### config.mk
export PLATFORM = ihp-sg13g2
export DESIGN_NAME = bsr_shift_seq
export DESIGN_NICKNAME = d
export VERILOG_FILES = /design/src/rtl/bsr_shift_seq.sv
export SDC_FILE = /design/constraint.sdc
export NUM_CORES = 1
export LEC_CHECK = 0
export BUFFER_PORTS_ARGS = -buffer_cell sg13g2_buf_2
export CORE_AREA = 20 20 204 207
export DETAILED_ROUTE_END_ITERATION = 6
export DIE_AREA = 0 0 224 227
export GPL_ROUTABILITY_DRIVEN = 0
export HOLD_SLACK_MARGIN = 0.06
export SYNTH_ARGS = -nofsm -noshare
export SYNTH_HDL_FRONTEND = slang
export SYNTH_SLANG_ARGS = --single-unit
### constraint.sdc
create_clock -name CLK -period 4.46 [get_ports CLK]
set_input_delay 0.669 -clock CLK [delete_from_list [all_inputs] [get_ports CLK]]
set_output_delay 0.669 -clock CLK [all_outputs]
set_load 0.05 [all_outputs]
### src/rtl/bsr_shift_seq.sv
// bsr_shift_seq: request/response sequencer in front of a logical-right barrel
// shifter. It adds arithmetic right shifts by complementing the operand before
// the shift and the result after it. It adds rotate-right by running two shifter
// passes and OR-ing the partial results.
module bsr_shift_seq #(
   parameter int unsigned DW = 32,
   parameter int unsigned SW = 5
) (
   input  logic          CLK,
   input  logic          RST,
   input  logic          REQ_VALID,
   output logic          REQ_READY,
   input  logic [1:0]    REQ_OP,
   input  logic [SW-1:0] REQ_AMT,
   input  logic [DW-1:0] REQ_DATA,
   output logic          RSP_VALID,
   input  logic          RSP_READY,
   output logic [DW-1:0] RSP_DATA,
   output logic          RSP_ERR,
   output logic [SW-1:0] BS_AMT,
   output logic [DW-1:0] BS_DIN,
   input  logic [DW-1:0] BS_DOUT
);

   // DW expressed one bit wider than the shift amount, so DW - amt is exact.
   localparam logic [SW:0] DW_EXT = (SW+1)'(DW);

   typedef enum logic [1:0] {
      ST_IDLE  = 2'b00,
      ST_PASS1 = 2'b01,
      ST_PASS2 = 2'b10,
      ST_RESP  = 2'b11
   } state_t;

   typedef enum logic [1:0] {
      OP_SRL = 2'b00,
      OP_SRA = 2'b01,
      OP_ROR = 2'b10,
      OP_ILL = 2'b11
   } op_t;

   state_t        state_q;
   op_t           op_q;
   logic [SW-1:0] amt_q;
   logic [DW-1:0] data_q;
   logic [DW-1:0] acc_q;
   logic [DW-1:0] rsp_data_q;
   logic          rsp_err_q;
   logic          rsp_valid_q;

   logic          sra_neg;
   logic [DW-1:0] pass1_res_d;
   logic [DW-1:0] pass2_res_d;
   logic [SW-1:0] bs_amt_d;
   logic [DW-1:0] bs_din_d;

   // Bit reversal. It turns the shifter's right shift into a left shift for
   // the second rotate pass.
   function automatic logic [DW-1:0] bitrev(input logic [DW-1:0] x);
      logic [DW-1:0] r;
      for (int unsigned i = 0; i < DW; i++) begin
         r[i] = x[DW-1-i];
      end
      return r;
   endfunction

   // Drive the shifter and form the pass results from its combinational output.
   always_comb begin
      bs_amt_d    = '0;
      bs_din_d    = '0;
      sra_neg     = (op_q == OP_SRA) && data_q[DW-1];
      pass1_res_d = sra_neg ? ~BS_DOUT : BS_DOUT;
      pass2_res_d = acc_q | bitrev(BS_DOUT);
      case (state_q)
         ST_PASS1: begin
            bs_amt_d = amt_q;
            bs_din_d = sra_neg ? ~data_q : data_q;
         end
         ST_PASS2: begin
            bs_amt_d = SW'(DW_EXT - {1'b0, amt_q});
            bs_din_d = bitrev(data_q);
         end
         default: begin
            bs_amt_d = '0;
            bs_din_d = '0;
         end
      endcase
   end

   assign BS_AMT    = bs_amt_d;
   assign BS_DIN    = bs_din_d;
   assign REQ_READY = (state_q == ST_IDLE) && !RST;
   assign RSP_VALID = rsp_valid_q;
   assign RSP_DATA  = rsp_data_q;
   assign RSP_ERR   = rsp_err_q;

   // Sequencer: accept, one or two shifter passes, then hold the response.
   always_ff @(posedge CLK or posedge RST) begin
      if (RST) begin
         state_q     <= ST_IDLE;
         op_q        <= OP_SRL;
         amt_q       <= '0;
         data_q      <= '0;
         acc_q       <= '0;
         rsp_data_q  <= '0;
         rsp_err_q   <= 1'b0;
         rsp_valid_q <= 1'b0;
      end else begin
         case (state_q)
            ST_IDLE: begin
               if (REQ_VALID) begin
                  op_q   <= op_t'(REQ_OP);
                  amt_q  <= REQ_AMT;
                  data_q <= REQ_DATA;
                  if (REQ_OP == OP_ILL) begin
                     rsp_data_q  <= REQ_DATA;
                     rsp_err_q   <= 1'b1;
                     rsp_valid_q <= 1'b1;
                     state_q     <= ST_RESP;
                  end else begin
                     rsp_err_q <= 1'b0;
                     state_q   <= ST_PASS1;
                  end
               end
            end
            ST_PASS1: begin
               if (op_q == OP_ROR) begin
                  acc_q <= BS_DOUT;
                  if (amt_q == '0) begin
                     rsp_data_q  <= BS_DOUT;
                     rsp_valid_q <= 1'b1;
                     state_q     <= ST_RESP;
                  end else begin
                     state_q <= ST_PASS2;
                  end
               end else begin
                  rsp_data_q  <= pass1_res_d;
                  rsp_valid_q <= 1'b1;
                  state_q     <= ST_RESP;
               end
            end
            ST_PASS2: begin
               rsp_data_q  <= pass2_res_d;
               rsp_valid_q <= 1'b1;
               state_q     <= ST_RESP;
            end
            ST_RESP: begin
               if (RSP_READY) begin
                  rsp_valid_q <= 1'b0;
                  state_q     <= ST_IDLE;
               end
            end
            default: begin
               rsp_valid_q <= 1'b0;
               state_q     <= ST_IDLE;
            end
         endcase
      end
   end

endmodule

Word-level counts from Yosys, hierarchy flattened
Cells that the tools add are included.
{ "classes": {"n_addsub": 1, "n_eq_ne": 10, "n_mux": 22, "n_bitwise": 3, "n_reduce_logical": 11} }
{ "ops": {"columns": ["operator", "count"], "rows": [
  ["32-bit two-way mux", 6],
  ["32-bit one-hot mux with 3 select lines", 1],
  ["32-bit NOT", 2],
  ["32-bit one-hot mux with 2 select lines", 1],
  ["32-bit OR", 1],
  ["5-bit one-hot mux with 2 select lines", 1],
  ["2-bit equality test (second input constant)", 4],
  ["2-bit two-way mux", 4],
  ["2-bit one-hot mux with 4 select lines", 1],
  ["4-bit AND reduction", 2],
  ["1-bit two-way mux", 7],
  ["2-bit AND reduction", 3],
  ["5-bit zero test", 1],
  ["1-bit by 5-bit subtractor with 5-bit output (first input constant)", 1],
  ["2-bit by 1-bit equality test with 1-bit output (second input constant)", 2],
  ["2-bit inequality test (second input constant)", 2],
  ["1-bit one-hot mux with 4 select lines", 1],
  ["3-bit inequality test (second input constant)", 1],
  ["3-bit nonzero test", 1],
  ["1-bit logical AND", 2],
  ["2-bit zero test", 1],
  ["2-bit by 1-bit inequality test with 1-bit output (second input constant)", 1],
  ["1-bit zero test", 1]
]} }
{ "word_totals": {"register_bits": 107, "in_bits": 75, "out_inout_bits": 72} }

Logic depth before layout (Yosys ltp)
Gate-level depths: netlist of the first run.
{ "logic_depth": {"ltp_word": 5, "mapped_depth": 8, "mapped_depth_nobuf": 4} }

Least setup slack after synthesis of the first run
No wires, ideal clock.
{ "synth_timing": {"kind": "input to output", "startpoint": "input port RST", "endpoint": "output port REQ_READY", "arrival_time_ns": 1.150, "required_time_ns": 3.791, "setup_slack_ns": 2.641, "path_stages": 1, "cell_sequence": "nor3_1"} }
{ "synth_between": {"elab_chain_cells": 2} }
{ "synth_rtl": {"columns": ["element", "line_no", "rtl"], "rows": [
  ["from (decl)", "10", "input logic RST,"],
  ["1-bit zero test (no line)", null, null],
  ["1-bit logical AND", "92", "assign REQ_READY = (state_q == ST_IDLE) && !RST;"],
  ["to (decl)", "12", "output logic REQ_READY,"]
]} }
Every way passes these cells.

Worst setup path in the final report of the first run
{ "layout_timing": {"startpoint": "register state_q[1]", "endpoint": "output port BS_DIN[18]"} }
{ "layout_between": {"elab_chain_cells": 2} }
{ "layout_rtl": {"columns": ["element", "line_no", "rtl"], "rows": [
  ["from (decl)", "42", "state_t state_q;"],
  ["from (signal assigned)", "100", "state_q <= ST_IDLE;"],
  ["from (signal assigned)", "119", "state_q <= ST_RESP;"],
  ["from (signal assigned)", "122", "state_q <= ST_PASS1;"],
  ["2-bit equality test / 2-bit by 1-bit equality test with 1-bit output (equally long branches)", null, null],
  ["32-bit one-hot mux with 2 select lines (*)", "74", "case (state_q)"],
  ["to (decl)", "21", "output logic [DW-1:0] BS_DIN,"]
]} }
Every way passes the cells marked *; elsewhere a longest branch is shown, timed or not.

==> results of run 1 <==
metrics by stage:
stage | utilization | cell area (um2) | setup slack (ns) | hold slack (ns) | power [uW]
final | 0.412 | 13700 | 1.95 | 0.284 | 5330
after global routing | 0.412 | 13700 | 1.78 | 0.299 | 5630
after CTS | 0.412 | 13700 | 1.94 | 0.285 | 5380
after detailed placement | 0.389 | 13000 | 2.17 | 0.276 | 4550
after global placement | 0.389 | 13000 | 2.21 | 0.272 | 4520
after floorplan | - | 11700 | 1.74 | 0.263 | 4030
sequential cells by signal, summed over array words and instances, names as in the netlist:
name / flops
amt_q: 5
RSP_VALID: 1
acc_q: 32
state_q: 2
RSP_DATA: 32
data_q: 32
RSP_ERR: 1
op_q: 2
worst reg2reg max path: stages (launching register included):
cell,delay (ns)
dfrbpq_1,0.18
buf_1,0.18
buf_1,0.19
nand2b_1,0.09
nor3_2,0.05
a221oi_1,0.37
buf_1,0.22
buf_1,0.21
buf_1,0.25
mux2_1,0.21
cell families after synthesis:
kind of cell              count (synthesis)
and+or+nand+nor                         225
AOI/OAI and AO/OA                       124
muxes                                    58
buffers and inverters                   161
DFF                                     107
xor gates and xnor gates                 33
power by group:
part	switching (uW)	internal (uW)
sequential	205	1960
combinational	1380	969
clock	275	540
total	1860	3470
routing by layer:
| layer | GRT usage | vias up |
|---|---|---|
| Metal1 | - | 2907 |
| Metal2 | 0.167 | 2475 |
| Metal4 | 0.00645 | 0 |
| Metal3 | 0.122 | 130 |
| Metal5 | 0 | - |
placed cells by master, fill, tap and decap left out, types with 20 or more instances in the layout:
| cell type | count |
|---|---|
| mux2_1 | 58 |
| a22oi_1 | 36 |
| buf_2 | 146 |
| nor2b_1 | 34 |
| inv_1 | 105 |
| a221oi_1 | 32 |
| and3_1 | 30 |
| or4_2 | 20 |
| o21ai_1 | 53 |
| dfrbpq_1 | 107 |
| xnor2_1 | 33 |
| nor3_1 | 33 |
| and2_1 | 30 |
| nand2_1 | 50 |
| buf_1 | 89 |
layout make-up:
| cell class | count | share of cell area |
|---|---|---|
| Multi-Input combinational cell | 440 | 0.379 |
| Timing Repair Buffer | 235 | 0.143 |
| Clock inverter | 5 | 0.00198 |
| Inverter | 100 | 0.0396 |
| Clock buffer | 17 | 0.0545 |
| Sequential cell | 107 | 0.382 |
how the worst max path moves through the flow:
stage                     startpoint           end  slack (ns)  cells after the start
after floorplan                  RST   RSP_DATA[0]        1.74                      1
after global placement     REQ_OP[1]  RSP_DATA[12]        2.21                      7
after detailed placement   REQ_OP[1]  RSP_DATA[12]        2.17                      7
after CTS                 state_q[1]    BS_DIN[15]        1.94                      8
after global routing      state_q[1]    BS_DIN[17]        1.78                      8
final                     state_q[1]    BS_DIN[18]        1.95                      8
==> results.sh, run 1 <==
export IMPL_tritoncts_num_buffers=17
export IMPL_reg2reg_from="state_q[0]"
export IMPL_max_fanout_violation_count=1
export IMPL_synthTopCellsByCount="dfrbpq_1 (107), inv_1 (100), mux2_1 (58)"
export IMPL_powerDensity_nw_per_um2=388
export IMPL_worstSkewPairLatency_ns=0.30
export IMPL_outcome="finished, violations left"
export IMPL_setup_worst_path_end_class="primary output"
export IMPL_min_delay_path_depth=2
export IMPL_clock_path_buffers=2
export IMPL_timing_fmax_ghz=0.399
export IMPL_grt_overflow_total=0
export IMPL_post_cts_resized=0
export IMPL_cts_setup_buffers=0
export IMPL_worst_relative_slew_slack=0.835
export IMPL_required_ns=3.79
export IMPL_synth_top_cells_by_area="dfrbpq_1 (45%), mux2_1 (9.0%), inv_1 (4.7%), o21ai_1 (4.1%), xnor2_1 (4.1%)"
export IMPL_grt_start_max_net_pins=17
export IMPL_layout_area_overhead_vs_synth_pct=17.6
export IMPL_synthFlopType="dfrbpq_1"
export IMPL_main_combinational_cell_family_by_area_after_synthesis="simple AND/OR/NAND/NOR gates"
export IMPL_cpMostUsedCell="buf_1"
export IMPL_multiInputGateArea_um2=5210
export IMPL_cp_slowest_stage_delay_ns=0.33
export IMPL_clkSinkCount=107
export IMPL_syn_instance_count=708
export IMPL_n_antenna_cell=0
export IMPL_well_tap_count=0
export IMPL_hpwlAfterDp_mm=23.2
export IMPL_hold_class="register to register"
export IMPL_post_drt_via_cell_ratio=6.10
export IMPL_layoutNonFillerInstCount=904
export IMPL_final_antenna_net_count=0
export IMPL_placementRows=48
export IMPL_finalCritPeriodShare=0.562
export IMPL_drt_iter0_drc=330
export IMPL_ys_ff_latch=107
export IMPL_global_route_wire_length_before_repair_mm=41.4
export IMPL_crit_path_launch_type="register"
export IMPL_critPathSlowestCell="nor2b_1"
export IMPL_hold_path_startpoint="acc_q[25]"
export IMPL_unrepaired_setup_endpoints_after_global_routing="no"
export IMPL_drv_cap=0
export IMPL_postSynthNetCount=783
export IMPL_violations="max-fanout violations"
export IMPL_nets=976
export IMPL_chipHeight_um=227
export IMPL_floorplan_die_width_um=224
export IMPL_wl_metal3_mm=12.9
export IMPL_synth_xor_area_share=0.0410
export IMPL_detailedRoute_firstPassIterationCount=5
export IMPL_synth_top_cell_area_share=0.449
export IMPL_final_period_minus_worst_setup_slack_ns=2.51
export IMPL_dp_cells=882
export IMPL_max_vdd_ir_drop_uv=3000
export IMPL_ff_latch_area_um2=5240
export IMPL_postRouteWirelength_mm=27.8
export IMPL_rr_endpoint="RSP_DATA[9]"
export IMPL_htree_num_levels=4
export IMPL_post_drt_wl_per_cell_um=30.7
export IMPL_cts_clk_slew_worst_paths_ns=0.03
export IMPL_synth_largest_area_cell="dfrbpq_1"
export IMPL_worst_ep_arrival_time_ns=1.84
export IMPL_initial_utilization=0.350
export IMPL_global_route_usage_total=0.0724
export IMPL_critical_path_top_delay_family="buffers and inverters"
export IMPL_worstSetupPathType="register to primary output"
export IMPL_routed_via_count=5512
export IMPL_cts_tree="done"
export IMPL_grt_antenna_before_repair=0
export IMPL_ctsHoldBuffers=0
export IMPL_worst_pin_slew_ns=0.413
export IMPL_ctsRootBufferMaster="buf_8"
export IMPL_die_area_um2=50800
export IMPL_yosysWarnings=1
export IMPL_synth_yosys_seq_area_share=0.449
export IMPL_muxShareOfSynthArea=0.0901
export IMPL_portBuffers=146
export IMPL_top_level_ports=147
export IMPL_hold_viol_final=0
export IMPL_crit_fanout=8
export IMPL_first_global_vias=5842
export IMPL_worst_r2r_setup_slack_ns=2.40
export IMPL_synthesis_area_per_instance_um2=16.5
export IMPL_endpoint_worst_hold="acc_q[25]"
export IMPL_yosys_cell_count_top_type="dfrbpq_1"
export IMPL_synth_compound_gate_area_share=0.117
export IMPL_final_layout_size_suffix_gt1_frac=0.208
export IMPL_fin_worst_skew_ns=0.00354
export IMPL_design_core_area_um2=33400
export IMPL_drt_drc_violations_left=0
export IMPL_timing_reg2reg_worst_path_depth=9
export IMPL_routedLengthmetal2_mm=13.5
export IMPL_final_tns_setup_ns=0
export IMPL_top_signal_layer_used="Metal4"
export IMPL_timing_max_transition_violations_final=0
export IMPL_mappedNetlistArea_um2=11700
export IMPL_metal4WireLength_mm=1.31
export IMPL_crit_chain="nor2b_1, buf_1, buf_1, buf_1, buf_1, a22oi_1, inv_1, buf_2"
export IMPL_fillers=2109
export IMPL_synth_simple_gate_area_share=0.197
export IMPL_final_setup_viol_count=0
export IMPL_leakage_uw=1.30
export IMPL_number_of_distinct_library_cells_after_synthesis=30
export IMPL_critPathBufInv=6
Note: power is estimated with default switching activity, not from simulation.
==> inputs of run 2 (changes only) <==
==> constraint.sdc (replaced) <==
create_clock -name CLK -period 2.15 [get_ports CLK]
set_input_delay 0.3225 -clock CLK [delete_from_list [all_inputs] [get_ports CLK]]
set_output_delay 0.3225 -clock CLK [all_outputs]
set_load 0.05 [all_outputs]
==> run 2 against run 1 <==
  * The run still ends with max-fanout violations unresolved
  * Wire length is 0.31% higher
  * Sequential share of layout area is 0.28 points lower
  * Worst setup slack worse by 1.7 ns
  * Count of clock-buffer cells in the layout stayed put
  * Sequential power is 110% higher
  * Clock power is 110% higher
  * Via count is 1.1% higher
  * Cell area is 0.73% higher
  * Cell count is 1.3% higher
  * Critical path type unchanged
  * Highest routed layer unchanged
==> results.sh, run 2 (synthesis results as in run 1) <==
export IMPL_endpoint_worst_hold="state_q[1]"
export IMPL_mostFrequentLayoutCells="buf_2 (152), dfrbpq_1 (107), inv_1 (104)"
export IMPL_post_drt_via_cell_ratio=6.08
export IMPL_p_sw_uw=3860
export IMPL_timing_reg2reg_worst_path_depth=7
export IMPL_cts_clk_slew_worst_paths_ns=0.03
export IMPL_finalCritPeriodShare=0.901
export IMPL_crit_path_launch_type="register"
export IMPL_cts_setup_buffers=0
export IMPL_drt_iter0_drc=300
export IMPL_final_setup_viol_count=0
export IMPL_p_int_uw=7230
export IMPL_setup_worst_path_end_class="primary output"
export IMPL_grt_overflow_total=0
export IMPL_worstSkewPairLatency_ns=0.30
export IMPL_layout_area_overhead_vs_synth_pct=18.4
export IMPL_grt_antenna_before_repair=0
export IMPL_drt_drc_violations_left=0
export IMPL_worst_pin_slew_ns=0.353
export IMPL_worst_ep_arrival_time_ns=1.62
export IMPL_die_area_um2=50800
export IMPL_final_period_minus_worst_setup_slack_ns=1.94
export IMPL_grt_start_max_net_pins=17
export IMPL_hpwlAfterDp_mm=23.3
export IMPL_unrepaired_setup_endpoints_after_global_routing="no"
export IMPL_well_tap_count=0
export IMPL_clock_path_buffers=2
export IMPL_global_route_usage_total=0.0729
export IMPL_final_tns_setup_ns=0
export IMPL_grt_metal3_usage=0.119
export IMPL_chipHeight_um=227
export IMPL_portBuffers=146
export IMPL_final_antenna_net_count=0
export IMPL_ctsRootBufferMaster="buf_8"
export IMPL_required_ns=1.83
export IMPL_post_layout_total_power_uw=11100
export IMPL_n_antenna_cell=0
export IMPL_routed_via_count=5573
export IMPL_min_delay_path_depth=2
export IMPL_crit_fanout=8
export IMPL_worstSetupPathType="register to primary output"
export IMPL_tritoncts_num_buffers=17
export IMPL_max_vdd_ir_drop_uv=24200
export IMPL_top_level_ports=147
export IMPL_postRouteWirelength_mm=27.9
export IMPL_drv_cap=0
export IMPL_leakage_uw=1.30
export IMPL_share_comb_of_total_power=0.440
export IMPL_detailedRoute_firstPassIterationCount=4
export IMPL_hold_worst_slack_ns=0.206
export IMPL_global_route_wire_length_before_repair_mm=41.7
export IMPL_htree_num_levels=4
export IMPL_first_global_vias=5852
export IMPL_metal2_usage_in_global_routing=0.176
export IMPL_cts_tree="done"
export IMPL_switching_share=0.348
export IMPL_nets=988
export IMPL_grt_use_metal4=0.00314
export IMPL_rr_endpoint="RSP_DATA[2]"
export IMPL_max_fanout_violation_count=1
export IMPL_timing_critical_path_from="op_q[0]"
export IMPL_hold_path_startpoint="RSP_READY"
export IMPL_initial_utilization=0.350
export IMPL_outcome="finished, violations left"
export IMPL_reg2reg_from="state_q[0]"
export IMPL_clkSinkCount=107
export IMPL_timing_max_transition_violations_final=0
export IMPL_share_seq_of_total_power=0.406
export IMPL_placementRows=48
export IMPL_post_cts_resized=0
export IMPL_powerDensity_nw_per_um2=802
export IMPL_worst_r2r_setup_slack_ns=0.55
export IMPL_hold_viol_final=0
export IMPL_floorplan_die_width_um=224
export IMPL_violations="max-fanout violations"
export IMPL_clock_power_share=0.154
export IMPL_design_core_area_um2=33400
export IMPL_fin_worst_skew_ns=0.0114
export IMPL_post_drt_wl_per_cell_um=30.4
export IMPL_worst_relative_slew_slack=0.859
export IMPL_timing_fmax_ghz=0.516
export IMPL_ctsHoldBuffers=0
export IMPL_grt_busiest_layer="Metal2"
export IMPL_final_layout_size_suffix_gt1_frac=0.213
export IMPL_layout_commonest_cell="buf_2"
export IMPL_hold_class="primary input to register"
-- run 2: how the worst max path moves through the flow --
stage                  end  slack (ns)  depth (start not counted)
2_1_floorplan  RSP_DATA[0]        0.68                          1
3_3_place_gp    BS_DIN[19]        0.50                          7
3_5_place_dp    BS_DIN[15]        0.50                          7
4_1_cts         BS_DIN[15]        0.17                          7
5_1_grt         BS_DIN[11]        0.02                          7
6_report        BS_DIN[15]        0.21                          7
-- run 2: final cells by class --
type | count | area, um2
Timing Repair Buffer | 247 | 2070
Clock inverter | 5 | 27.2
Multi-Input combinational cell | 440 | 5210
Fill cell | 2069 | 19500
Sequential cell | 107 | 5240
Inverter | 100 | 546
Clock buffer | 17 | 749
-- run 2: power groups by stage --
stage	sequential [uW]	combinational (uW)	clock, uW
final	4510	4880	1700
after global routing	4610	5310	1790
after CTS	4530	4930	1720
after detailed placement	4540	4920	0
after global placement	4530	4860	0
after floorplan	4920	3440	0
-- run 2: worst max-delay path, cell delays in order (launching register included) --
cell and delay [ns]:
dfrbpq_1 0.23, nand3b_1 0.22, buf_1 0.23, buf_1 0.22
xnor2_1 0.13, a22oi_1 0.10, inv_1 0.05, buf_2 0.14
-- run 2: stage by stage --
step | utilization | std cells | area, um2 | setup slack, ns
6_report | 0.415 | 916 | 13800 | 0.212
5_1_grt | 0.415 | 916 | 13800 | 0.0180
4_1_cts | 0.415 | 916 | 13800 | 0.166
3_5_place_dp | 0.392 | 894 | 13100 | 0.502
3_3_place_gp | 0.392 | 894 | 13100 | 0.503
2_1_floorplan | - | 708 | 11700 | 0.683
-- run 2: per-layer routing --
metal,part of all wire,wire (um),vias to the layer above
Metal1,-,-,2936
Metal2,0.52,14300,2526
Metal3,0.46,12700,111
Metal4,0.029,810,0
Metal5,0,0,-
